<file path="src/rtl/rv_fetch_pkg.sv">
// Shared definitions for the instruction fetch unit.
//   NOP_INSTR   : word presented on if_inst while the prefetch buffer is empty
//   PC_STEP     : sequential fetch increment in bytes
//   fetch_entry : one prefetch buffer entry (instruction plus the PC that produced it)
package rv_fetch_pkg;

  localparam logic [31:0] NOP_INSTR = 32'h0000_0013;
  localparam logic [31:0] PC_STEP   = 32'd4;

  typedef struct packed {
    logic [31:0] inst;
    logic [31:0] pc;
  } fetch_entry;

endpackage

</file>
<file path="src/rtl/fetch_fifo.sv">
// Small synchronous prefetch FIFO with flush.
//   clk_i, rst_ni : clock, asynchronous active-low reset
//   push_i        : write push_data_i at the tail (must not be asserted while full)
//   pop_i         : drop the head entry (ignored while empty)
//   flush_i       : empty the FIFO; overrides push and pop in the same cycle
//   valid_o       : head_o holds a valid entry
//   head_o        : head entry
//   count_o       : number of stored entries (0..DEPTH)
module fetch_fifo
  import rv_fetch_pkg::*;
#(
  parameter int unsigned DEPTH = 2
) (
  input  logic                     clk_i,
  input  logic                     rst_ni,
  input  logic                     push_i,
  input  fetch_entry               push_data_i,
  input  logic                     pop_i,
  input  logic                     flush_i,
  output logic                     valid_o,
  output fetch_entry               head_o,
  output logic [$clog2(DEPTH):0]   count_o
);

  localparam int unsigned PtrW = $clog2(DEPTH);
  localparam int unsigned CntW = PtrW + 1;
  localparam logic [CntW-1:0] CountFull = CntW'(DEPTH);

  fetch_entry            mem_q [DEPTH];
  logic [PtrW-1:0]       wr_ptr_q, wr_ptr_d;
  logic [PtrW-1:0]       rd_ptr_q, rd_ptr_d;
  logic [CntW-1:0]       count_q, count_d;
  logic                  push_eff, pop_eff;

  assign push_eff = push_i & ~flush_i;
  assign pop_eff  = pop_i & ~flush_i & (count_q != '0);

  // DEPTH is a power of two, so the pointers wrap on natural overflow.
  always_comb begin
    wr_ptr_d = wr_ptr_q;
    rd_ptr_d = rd_ptr_q;
    count_d  = count_q;
    if (flush_i) begin
      wr_ptr_d = '0;
      rd_ptr_d = '0;
      count_d  = '0;
    end else begin
      wr_ptr_d = wr_ptr_q + PtrW'(push_eff);
      rd_ptr_d = rd_ptr_q + PtrW'(pop_eff);
      count_d  = count_q + CntW'(push_eff) - CntW'(pop_eff);
    end
  end

  always_ff @(posedge clk_i or negedge rst_ni) begin
    if (!rst_ni) begin
      wr_ptr_q <= '0;
      rd_ptr_q <= '0;
      count_q  <= '0;
    end else begin
      wr_ptr_q <= wr_ptr_d;
      rd_ptr_q <= rd_ptr_d;
      count_q  <= count_d;
    end
  end

  // Storage needs no reset; validity is tracked by count_q.
  always_ff @(posedge clk_i) begin
    if (push_eff) begin
      mem_q[wr_ptr_q] <= push_data_i;
    end
  end

  assign valid_o = (count_q != '0);
  assign head_o  = mem_q[rd_ptr_q];
  assign count_o = count_q;

  // The issue throttle upstream must keep a response from landing on a full buffer.
  no_push_when_full : assert property (@(posedge clk_i) disable iff (!rst_ni)
    !(push_i && !flush_i && (count_q == CountFull)));

endmodule

</file>
<file path="src/rtl/inst_fetch_unit.sv">
// Instruction fetch unit: owns the PC, issues word addresses to a single-cycle
// instruction memory, buffers returned words and hands them to decode.
//   clk, rst         : clock, asynchronous active-low reset
//   imem_addr        : fetch address (combinational, redirect target bypasses the PC)
//   imem_inst        : instruction for the address issued last cycle
//   imem_addr_echo   : address that produced imem_inst
//   if_valid/ready   : decode handshake; if_inst/if_pc describe the buffer head
//   redirect_valid   : control-flow change; flushes buffered words and refetches
//   redirect_pc      : redirect target, low two bits ignored
module inst_fetch_unit
  import rv_fetch_pkg::*;
#(
  parameter logic [31:0] RESET_PC   = 32'h0000_0000,
  parameter int unsigned FIFO_DEPTH = 2
) (
  input  logic        clk,
  input  logic        rst,
  output logic [31:0] imem_addr,
  input  logic [31:0] imem_inst,
  input  logic [31:0] imem_addr_echo,
  output logic        if_valid,
  input  logic        if_ready,
  output logic [31:0] if_inst,
  output logic [31:0] if_pc,
  input  logic        redirect_valid,
  input  logic [31:0] redirect_pc
);

  localparam int unsigned CntW = $clog2(FIFO_DEPTH) + 1;
  localparam int unsigned OccW = CntW + 1;

  logic [31:0]     pc_q, pc_d;
  logic            inflight_q, inflight_d;
  logic            fifo_valid;
  fetch_entry      fifo_head;
  fetch_entry      push_data;
  logic [CntW-1:0] fifo_count;
  logic            pop;
  logic            push;
  logic            issue;
  logic [OccW-1:0] occupancy;
  logic            unused_redirect_lsb;

  assign unused_redirect_lsb = ^redirect_pc[1:0];

  assign imem_addr = redirect_valid ? {redirect_pc[31:2], 2'b00} : pc_q;

  assign pop = fifo_valid & if_ready;

  // Buffered words plus the one in flight, less the one leaving this cycle, must
  // leave room for the word we are about to request. pop implies count >= 1.
  assign occupancy = OccW'(fifo_count) + OccW'(inflight_q) - OccW'(pop);
  assign issue     = redirect_valid | (occupancy < OccW'(FIFO_DEPTH));

  // A response arriving during a redirect belongs to the old path and is dropped.
  assign push      = inflight_q & ~redirect_valid;
  assign push_data = '{inst: imem_inst, pc: imem_addr_echo};

  always_comb begin
    pc_d       = pc_q;
    inflight_d = issue;
    if (issue) begin
      pc_d = imem_addr + PC_STEP;
    end
  end

  always_ff @(posedge clk or negedge rst) begin
    if (!rst) begin
      pc_q       <= RESET_PC;
      inflight_q <= 1'b0;
    end else begin
      pc_q       <= pc_d;
      inflight_q <= inflight_d;
    end
  end

  fetch_fifo #(
    .DEPTH (FIFO_DEPTH)
  ) u_fetch_fifo (
    .clk_i       (clk),
    .rst_ni      (rst),
    .push_i      (push),
    .push_data_i (push_data),
    .pop_i       (pop),
    .flush_i     (redirect_valid),
    .valid_o     (fifo_valid),
    .head_o      (fifo_head),
    .count_o     (fifo_count)
  );

  assign if_valid = fifo_valid;
  assign if_inst  = fifo_valid ? fifo_head.inst : NOP_INSTR;
  assign if_pc    = fifo_valid ? fifo_head.pc : 32'h0000_0000;

endmodule

</file>
<file path="config.mk">
export PLATFORM = asap7
export DESIGN_NAME = inst_fetch_unit
export DESIGN_NICKNAME = d
export VERILOG_FILES = /design/src/rtl/rv_fetch_pkg.sv /design/src/rtl/fetch_fifo.sv /design/src/rtl/inst_fetch_unit.sv
export SDC_FILE = /design/constraint.sdc
export NUM_CORES = 1
export LEC_CHECK = 0
export ABC_AREA = 1
export BUFFER_PORTS_ARGS = -buffer_cell BUFx2_ASAP7_75t_R
export CAP_MARGIN = 20
export CORE_MARGIN = 3
export CORE_UTILIZATION = 55
export CORNER = BC
export DETAILED_ROUTE_END_ITERATION = 10
export GPL_ROUTABILITY_DRIVEN = 1
export PLACE_DENSITY = 0.8
export SLEW_MARGIN = 10
export SYNTH_ARGS = -nofsm -noshare
export SYNTH_HDL_FRONTEND = slang
export SYNTH_HIERARCHICAL = 1
export SYNTH_MINIMUM_KEEP_SIZE = 0
export SYNTH_SLANG_ARGS = --single-unit
</file>
<file path="constraint.sdc">
# times in ps, capacitances in fF
create_clock -name clk -period 604 [get_ports clk]
set_clock_uncertainty 20 [all_clocks]
set_input_delay 60.4 -clock clk [delete_from_list [all_inputs] [get_ports clk]]
set_output_delay 60.4 -clock clk [all_outputs]
set_load 0.5 [all_outputs]
</file>
==> flow_summary_export.csv, run 1 <==
group,metric,value,unit
status,status,"finished clean",
sta,maxSlewViolCount,0,
sta,rsz0062_at_grt,"no",
critical_path,cp_max_fo,92,
final_layout,postLayoutCellArea,167,µm²
die,die_h,22.0,µm
sta,relSlewSlack,3.58,%
logic_synthesis,ys_types,31,
final_layout,num-nets-final,1515,
die,pin_count,197,
route,drt_iter0_markers,220,
final_layout,final_common_cell,"BUFx2",
final_layout,antenna_cells,0,
clock_network,cts_setup_buffers,0,
critical_path,cp-start-kind,"input pin",
clock_network,ctsRootBufferMaster,"BUFx4",
sta,setup_viol,0,
power_and_ir_drop,pwr_density_cell,8740,mW/mm²
clock_network,ctsResizeCount,0,
route,wl_m2,1160,µm
critical_path,worstPathArrival,329,ps
critical_path,cp-end-kind,"output pin",
logic_synthesis,synth.area.top_cells,"DFFHQNx1 (27%), DFFASRHQNx1 (10%), NAND2x1 (9.2%), NOR2x1 (8.3%), AO21x1 (8.2%)",
global_route,grt_max_degree,93,
logic_synthesis,seq_area_frac_synth,36.5,%
placed_design,portBuffers,194,
sta,fmax,2.44,GHz
final_layout,drive_gt1_share,38.7,%
sta,post-route-period-util,67.8,%
logic_synthesis,ys_warn_count,33,
logic_synthesis,syn-cell-area,141,µm²
placed_design,placed_cell_area,153,µm²
global_route,first_global_vias,9316,
sta,worst_pin_slew,309,ps
route,vias_per_cell,6.63,
worst_hold_path,hold_path.class,"in2reg",
route,route.m3.wl,1480,µm
logic_synthesis,synth.avg_cell_area,0.124,µm²
logic_synthesis,synthXorXnorAreaFrac,1.07,%
critical_path,cp.required,524,ps
die,rows,58,
die,die_width,22.0,µm
logic_synthesis,synth_simple_gate_area_share,32.1,%
clock_network,htree_levels,4,
clock_network,cts_tree,"built",
route,routed_wl,3250,µm
placed_design,hpwlAfterDp,2330,µm
final_layout,layout_common_cells,"BUFx2 (284), NAND2x1 (147), NOR2x1 (133)",
logic_synthesis,synth_area_leader_cell,"DFFHQNx1",
global_route,grt_pass1_wl,4860,µm
final_layout,area_growth,18.7,%
route,wl_per_cell,2.10,µm
power_and_ir_drop,p_leak,0.0971,µW
sta,final.setup.tns,0,ps
logic_synthesis,ys_ff_latch,165,
sta,period_minus_slack,409,ps
critical_path,worstSetupPathType,"in2out",
clock_network,clk_path_buf_depth,2,
route,via_count,10200,
logic_synthesis,synth-compound-area-share,20.9,%
power_and_ir_drop,total_power,1460,µW
die,initial_core_util,56.4,%
clock_network,cts_hold_buf,66,
clock_network,cts_buffers,17,
logic_synthesis,synth_comb_area_leader,"simple AND/OR/NAND/NOR gates",
die,die-area,484,µm²
placed_design,gp_congestion,0.561,
sta,hold_violations,0,
route,postRouteAntennaNets,0,
logic_synthesis,synthAdderAreaFrac,0,%
route,drcViolationCount,0,
clock_network,cts.reportedPaths.clkPinSlew,15,ps
power_and_ir_drop,worst_ir_drop_vdd,4100,µV
global_route,grt-ovfl-total,0,
clock_network,cts.sinks,165,
flow_run,drv_cap,0,
logic_synthesis,syn_inst,1133,
route,wl_m4,415,µm
route,highest_layer,"M5",
clock_network,clkLatencyLatePin,66,ps
route,first_pass_iters,4,
die,core-area,249,µm²
global_route,grtUsageTotal,7.81,%
logic_synthesis,yosysTopAreaCellShare,26.5,%
[critical path: stages]
cell	delay, ps
BUFx2	11
BUFx3	22
BUFx6f	35
NAND2x1	55
OAI21x1	23
BUFx2	25
[cell usage after synthesis]
cell and count:
AOI21x1 34, NAND2x2 19, BUFx4f 2, AND3x1 66, INVx2 3, NOR2x1 133
AOI211x1 1, NAND3x1 7, AO21x2 9, XOR2x2 5, XOR2x1 4, NAND2x1 148
BUFx3 20, NOR2x2 15, AO21x1 132, INVx3 1, OA21x2 69, OAI22x1 4
INVx1 101, DFFASRHQNx1 37, BUFx6f 8, AND3x2 1, OAI21x1 44, AND2x2 87
NOR3x1 1, BUFx2 31, OR2x2 8, TIEHIx1 2, DFFHQNx1 128, BUFx12f 12
AND2x4 1
[report_power, final]
part           switching, µW  total [µW]  leakage [µW]  internal, µW
logic                    192         423        0.0686           231
registers               73.2         635        0.0233           562
clock network            200         402       0.00514           202
[final timing paths]
| path | endpoint | slack [ps] | from | depth (start not counted) |
|---|---|---|---|---|
| min reg2reg | pc_q[6] | 22 | pc_q[6] | 1 |
| min | u_fetch_fifo/mem_q[1][47] | 2 | imem_inst[15] | 3 |
| max | imem_addr[27] | 195 | redirect_valid | 6 |
| max reg2reg | pc_q[6] | 259 | u_fetch_fifo/count_o[0] | 8 |
| min in group asynchronous | pc_q[11] | 6 | rst | 2 |
| max in group asynchronous | pc_q[27] | 521 | rst | 2 |
[sequential cells by signal (all words and copies together) (netlist names)]
register and flops:
inflight_q 1, pc_q 32, u_fetch_fifo/count_o 2, u_fetch_fifo/mem_q 128, u_fetch_fifo/rd_ptr_q 1, u_fetch_fifo/wr_ptr_q 1
[stage by stage]
step | hold WS [ps] | util, % | std cells | worst slack [ps]
finish | 2.27 | 66.9 | 1544 | 195
global route | -0.374 | 66.9 | 1544 | 224
CTS | 0.388 | 66.2 | 1519 | 243
detailed placement | 20.9 | 61.3 | 1421 | 234
global placement | 21.2 | 61.2 | 1419 | 231
floorplan | 19.5 | - | 1168 | 336
[final cells by class]
type                       count  area [µm²]
tie                           37        1.62
sequential                   165        51.4
multi-input combinational    788        76.1
inverter                     105        4.67
clock inverter                13        3.50
tap                          116        3.38
timing repair buffer         301        22.6
clock buffer                  19        3.83
fill                        1340        82.5
[logic make-up after synthesis]
logic type / count (synthesis)
simple gates: 486
compound gates: 293
other cells: 2
buf+inv: 178
flops: 165
xor+xnor: 9
[routing by layer]
metal	up-vias	track usage [%]
M4	142	4.42
M3	558	14.4
M1	4123	-
M2	5412	16.3
M7	-	0
M6	0	0
M5	0	3.35
(Power assumes the default switching activity.)
==> inputs of run 2 (changes only) <==
--- a/config.mk
+++ b/config.mk
@@ -5,7 +5,7 @@
 export SDC_FILE = /design/constraint.sdc
 export NUM_CORES = 1
 export LEC_CHECK = 0
-export ABC_AREA = 1
+export ABC_AREA = 0
 export BUFFER_PORTS_ARGS = -buffer_cell BUFx2_ASAP7_75t_R
 export CAP_MARGIN = 20
 export CORE_MARGIN = 3
==> constraint.sdc (replaced) <==
# times in ps, capacitances in fF
create_clock -name clk -period 380 [get_ports clk]
set_clock_uncertainty 20 [all_clocks]
set_input_delay 38 -clock clk [delete_from_list [all_inputs] [get_ports clk]]
set_output_delay 38 -clock clk [all_outputs]
set_load 0.5 [all_outputs]
==> flow_summary_export.csv, run 2 <==
group,metric,value,unit
logic_synthesis,synth_area_leader_cell,"DFFHQNx1",
flow_run,drv_cap,0,
die,initial_core_util,56.5,%
logic_synthesis,synth.avg_cell_area,0.126,µm²
clock_network,cts.sinks,165,
power_and_ir_drop,swShare,29.4,%
critical_path,ff2ff_path_depth,8,
route,postRouteAntennaNets,0,
final_layout,final_core_util,72.3,%
final_layout,regMostFlops,"u_fetch_fifo/mem_q",
power_and_ir_drop,sequentialPowerShare,39.5,%
sta,rsz0062_at_grt,"no",
power_and_ir_drop,pwr-share-clk,24.3,%
logic_synthesis,synth_common_cells,"DFFHQNx1 (128), NAND2x1 (114), OA21x2 (100)",
worst_hold_path,holdPathStages,5,
sta,setup_viol,0,
clock_network,ctsResizeCount,0,
route,wl_per_cell,2.08,µm
clock_network,cts_tree,"built",
clock_network,cts_setup_buffers,0,
logic_synthesis,ys_ff_latch,165,
route,drcViolationCount,0,
sta,maxSlewViolCount,0,
placed_design,portBuffers,194,
route,wl_m4,407,µm
final_layout,postLayoutCellArea,169,µm²
global_route,grt_pass1_wl,4980,µm
final_layout,layout_common_cells,"BUFx2 (428), DFFHQNx1 (128), NAND2x1 (114)",
logic_synthesis,ys_warn_count,33,
final_layout,drive_gt1_share,50.9,%
route,routed_wl,3300,µm
final_layout,area_growth,27.9,%
power_and_ir_drop,p_sw,880,µW
worst_hold_path,hold_path.class,"in2reg",
sta,final.setup.tns,0,ps
die,pin_count,197,
clock_network,cts_buffers,17,
sta,worst_pin_slew,177,ps
die,die_width,21.5,µm
logic_synthesis,synth.area.top_cells,"DFFHQNx1 (28%), DFFASRHQNx1 (11%), OA21x2 (7.7%), NAND2x1 (7.6%), AO21x1 (6.1%)",
placed_design,placed_cell_area,145,µm²
route,first_pass_iters,4,
final_layout,largest_reg_flops,128,
critical_path,r2r_slack,83,ps
sta,fmax,3.06,GHz
logic_synthesis,ys_types,38,
logic_synthesis,synth.most_common_cell,"DFFHQNx1",
global_route,grtUsageTotal,8.31,%
clock_network,cts.reportedPaths.clkPinSlew,15,ps
route,via_count,10600,
sta,hold_violations,0,
power_and_ir_drop,pwr_density_cell,17700,mW/mm²
logic_synthesis,synthFlopType,"DFFHQNx1",
placed_design,hpwlAfterDp,2220,µm
logic_synthesis,syn-cell-area,132,µm²
route,drt_iter0_markers,260,
clock_network,cts_hold_buf,210,
die,core-area,234,µm²
route,vias_per_cell,6.64,
clock_network,clkLatencyLatePin,65,ps
status,status,"finished clean",
clock_network,clk_path_buf_depth,2,
logic_synthesis,synthArstFlopShare,22.4,%
critical_path,r2r_start,"pc_q[3]",
global_route,grt_max_degree,83,
power_and_ir_drop,intPower,2110,µW
critical_path,cp.required,322,ps
power_and_ir_drop,worst_ir_drop_vdd,7650,µV
worst_hold_path,worstHoldStart,"redirect_pc[12]",
placed_design,gp_congestion,0.560,
final_layout,antenna_cells,0,
final_layout,stdcell_count,1588,
logic_synthesis,seq_area_frac_synth,38.9,%
die,die_h,21.5,µm
critical_path,cp_max_fo,82,
die,die-area,462,µm²
critical_path,worst_r2r_endpoint,"pc_q[30]",
critical_path,worstPathArrival,269,ps
global_route,first_global_vias,9864,
sta,relSlewSlack,44.7,%
sta,post-route-period-util,86.1,%
critical_path,worstSetupPathType,"reg2out",
critical_path,cp-start-kind,"flip-flop",
logic_synthesis,yosysTopAreaCellShare,28.3,%
final_layout,num-nets-final,1563,
placed_design,dpl.cell_count,1324,
sta,whs,1.59,ps
power_and_ir_drop,pwr-share-comb,36.2,%
power_and_ir_drop,p_leak,0.101,µW
global_route,grt-ovfl-total,0,
worst_hold_path,hold_end,"pc_q[12]",
final_layout,final_common_cell,"BUFx2",
clock_network,ctsRootBufferMaster,"BUFx4",
die,rows,56,
route,wl_m2,1110,µm
logic_synthesis,syn_inst,1048,
route,route.m3.wl,1580,µm
sta,period_minus_slack,327,ps
critical_path,cp-end-kind,"output pin",
clock_network,htree_levels,4,
## run 2: changes by cell type after synthesis, sizes merged, moves of 15 or more
cell | before | now
AND2 | 88 | 72
NOR2 | 148 | 88
OAI21 | 44 | 7
AND4 | 0 | 66
AOI21 | 34 | 5
OA21 | 69 | 100
OR3 | 0 | 26
NAND2 | 167 | 114
AND3 | 67 | 6
XNOR2 | 0 | 15
## run 2: worst max-delay path, cell delays in order, from the launching register on
cell and delay (ps):
DFFASRHQNx1 45, BUFx6f 29, NAND2x1 33, OA21x2 19
AND2x2 15, BUFx2 14
## run 2: area by class of cell
cell class / instances / area (µm²)
multi-input cells: 700 / 68.2
fillers: 1164 / 64.8
flip-flops and latches: 165 / 51.4
repair buffers: 443 / 33.0
clock buffers: 25 / 5.73
inverters: 99 / 4.37
well taps: 112 / 3.27
tie cells: 37 / 1.62
clock inverters: 7 / 1.20
## run 2: cells by family after synthesis
family / count (synthesis) / share of synthesized area, %
flops: 165 / 38.9
simple gates: 402 / 28.1
other cells: 2 / 0.0663
buf+inv: 181 / 9.44
xor+xnor: 18 / 2.20
compound gates: 280 / 21.3
## run 2: per-layer routing
| metal | up-vias | GRT usage (%) | share of wire [%] |
|---|---|---|---|
| M1 | 4257 | - | - |
| M2 | 5570 | 16.5 | 34 |
| M3 | 589 | 16.8 | 48 |
| M4 | 134 | 4.07 | 12 |
| M5 | 0 | 3.15 | 5.9 |
| M6 | 0 | 0 | 0 |
| M7 | - | 0 | 0 |
## run 2: power by group through the flow
stage | clock network (µW) | registers, µW | logic (µW)
CTS | 731 | 1180 | 1070
detailed placement | 0 | 1200 | 952
global placement | 0 | 1200 | 942
floorplan | 0 | 1180 | 806
global route | 748 | 1190 | 1140
finish | 728 | 1180 | 1080
## run 2: metrics by stage
stage	setup WS [ps]	power, µW
6_report	53.0	2990
5_1_grt	47.5	3080
4_1_cts	65.5	2980
3_5_place_dp	53.5	2150
3_3_place_gp	58.1	2140
2_1_floorplan	84.9	1990
## run 2: worst max path at each step
stage                            startpoint                        to  depth (start not counted)
floorplan                    redirect_valid  u_fetch_fifo/mem_q[0][0]                         12
global placement             redirect_valid                  pc_q[26]                          8
detailed placement           redirect_valid                  pc_q[26]                          8
CTS                 u_fetch_fifo/count_o[0]                 if_pc[13]                          4
global route        u_fetch_fifo/count_o[0]                 if_pc[19]                          4
finish                u_fetch_fifo/rd_ptr_q                 if_pc[13]                          5
==> inputs of run 3 (changes only) <==
--- a/config.mk
+++ b/config.mk
@@ -14,6 +14,7 @@
 export DETAILED_ROUTE_END_ITERATION = 10
 export GPL_ROUTABILITY_DRIVEN = 1
 export PLACE_DENSITY = 0.8
+export RECOVER_POWER = 50
 export SLEW_MARGIN = 10
 export SYNTH_ARGS = -nofsm -noshare
 export SYNTH_HDL_FRONTEND = slang
==> flow_summary_export.csv, run 3 (synthesis gave the netlist of run 2 again) <==
group,metric,value,unit
status,status,"finished clean",
critical_path,crit_chain,"BUFx6f > NAND2x1 > OA21x2 > AND2x2 > BUFx2",
route,route.m3.wl,1570,µm
power_and_ir_drop,sequentialPowerShare,39.5,%
critical_path,worstPathArrival,275,ps
global_route,grt_pass1_wl,4980,µm
final_layout,drive_gt1_share,50.7,%
power_and_ir_drop,pwr-share-comb,36.2,%
placed_design,portBuffers,194,
route,postRouteAntennaNets,0,
final_layout,num-nets-final,1563,
route,wl_m2,1110,µm
die,die-area,462,µm²
die,core-area,234,µm²
die,initial_core_util,56.5,%
clock_network,cts.reportedPaths.clkPinSlew,15,ps
final_layout,final_common_cell,"BUFx2",
final_layout,antenna_cells,0,
sta,setup_viol,0,
power_and_ir_drop,intPower,2110,µW
clock_network,ctsRootBufferMaster,"BUFx4",
sta,fmax,3.00,GHz
power_and_ir_drop,pwr-share-clk,24.3,%
critical_path,worstSetupPathType,"reg2out",
placed_design,hpwlAfterDp,2220,µm
power_and_ir_drop,p_sw,878,µW
die,pin_count,197,
global_route,first_global_vias,9864,
power_and_ir_drop,pwr_density_cell,17700,mW/mm²
clock_network,cts_buffers,17,
placed_design,dpl.cell_count,1324,
global_route,grt_max_degree,83,
sta,worst_pin_slew,229,ps
die,die_h,21.5,µm
clock_network,clkLatencyLatePin,65,ps
critical_path,cp.required,322,ps
sta,maxSlewViolCount,0,
route,first_pass_iters,4,
route,vias_per_cell,6.66,
sta,period_minus_slack,333,ps
sta,final.setup.tns,0,ps
clock_network,htree_levels,4,
sta,rsz0062_at_grt,"no",
clock_network,cts.sinks,165,
worst_hold_path,hold_path.class,"in2reg",
critical_path,cp-start-kind,"flip-flop",
final_layout,regMostFlops,"u_fetch_fifo/mem_q",
route,drt_iter0_markers,250,
clock_network,cts_tree,"built",
route,via_count,10600,
global_route,grt-ovfl-total,0,
placed_design,gp_congestion,0.560,
global_route,grtUsageTotal,8.31,%
route,wl_per_cell,2.08,µm
final_layout,area_growth,27.7,%
final_layout,layout_common_cells,"BUFx2 (432), DFFHQNx1 (128), NAND2x1 (114)",
clock_network,cts_setup_buffers,0,
clock_network,ctsResizeCount,0,
critical_path,cp_max_fo,82,
critical_path,slowest_stage,"DFFASRHQNx1",
clock_network,cts_hold_buf,210,
route,drcViolationCount,0,
route,routed_wl,3300,µm
power_and_ir_drop,worst_ir_drop_vdd,7650,µV
final_layout,final_core_util,72.1,%
final_layout,largest_reg_flops,128,
route,wl_m4,427,µm
sta,relSlewSlack,28.4,%
die,die_width,21.5,µm
final_layout,stdcell_count,1588,
die,rows,56,
sta,whs,1.27,ps
power_and_ir_drop,swShare,29.4,%
critical_path,cpPeakStageDelay,45,ps
sta,hold_violations,0,
sta,post-route-period-util,87.7,%
power_and_ir_drop,p_leak,0.100,µW
critical_path,cp-end-kind,"output pin",
clock_network,clk_path_buf_depth,2,
flow_run,drv_cap,0,
## run 3: changes by cell type in the layout (fill, tap and decap cells not counted), moves of 2 or more
cell / previous run / this run
BUFx2: 428 / 432
BUFx3: 9 / 7
BUFx6f: 8 / 6
INVx1: 96 / 98
INVx2: 3 / 1
## run 3: worst max-delay path, delay by kind of cell, from the launching register on
family,cells,cell delay (ps)
simple gates,2,50
flops,1,45
buf+inv,2,41
compound gates,1,20
## run 3: cell type report
cell class	instances	area, µm²
tie cells	37	1.62
well taps	112	3.27
inverters	99	4.34
clock inverters	7	1.20
multi-input cells	700	68.1
clock buffers	25	5.73
fillers	1167	65.1
repair buffers	443	32.8
flip-flops and latches	165	51.4
## run 3: path summary, 6_finish.rpt
path	startpoint	to	slack [ps]	depth (start not counted)
worst min-delay path	redirect_pc[12]	pc_q[12]	1	5
worst max-delay path	u_fetch_fifo/rd_ptr_q	if_pc[13]	47	5
worst min register to register	pc_q[14]	pc_q[14]	18	1
worst max register to register	u_fetch_fifo/count_o[0]	pc_q[15]	66	8
max in group asynchronous	rst	pc_q[7]	299	4
min in group asynchronous	rst	pc_q[31]	8	4
## run 3: power groups by stage
stage | Sequential, µW | Clock (µW) | Combinational (µW)
CTS | 1180 | 731 | 1070
finish | 1180 | 728 | 1080
global route | 1190 | 748 | 1140
global placement | 1200 | 0 | 942
floorplan | 1180 | 0 | 806
detailed placement | 1200 | 0 | 952
## run 3: routing by layer
layer	vias up	GRT usage, %	part of all wire (%)
M1	4257	-	-
M2	5542	16.5	34
M3	640	16.8	48
M4	138	4.07	13
M5	2	3.15	5.9
M6	0	0	0
M7	-	0	0
## run 3: stage by stage
stage	total power [µW]	cell area [µm²]	worst slack (ps)
global route	3070	168	35.5
global placement	2140	145	58.1
CTS	2980	167	65.5
floorplan	1990	133	84.9
detailed placement	2150	145	53.5
finish	2990	168	46.8
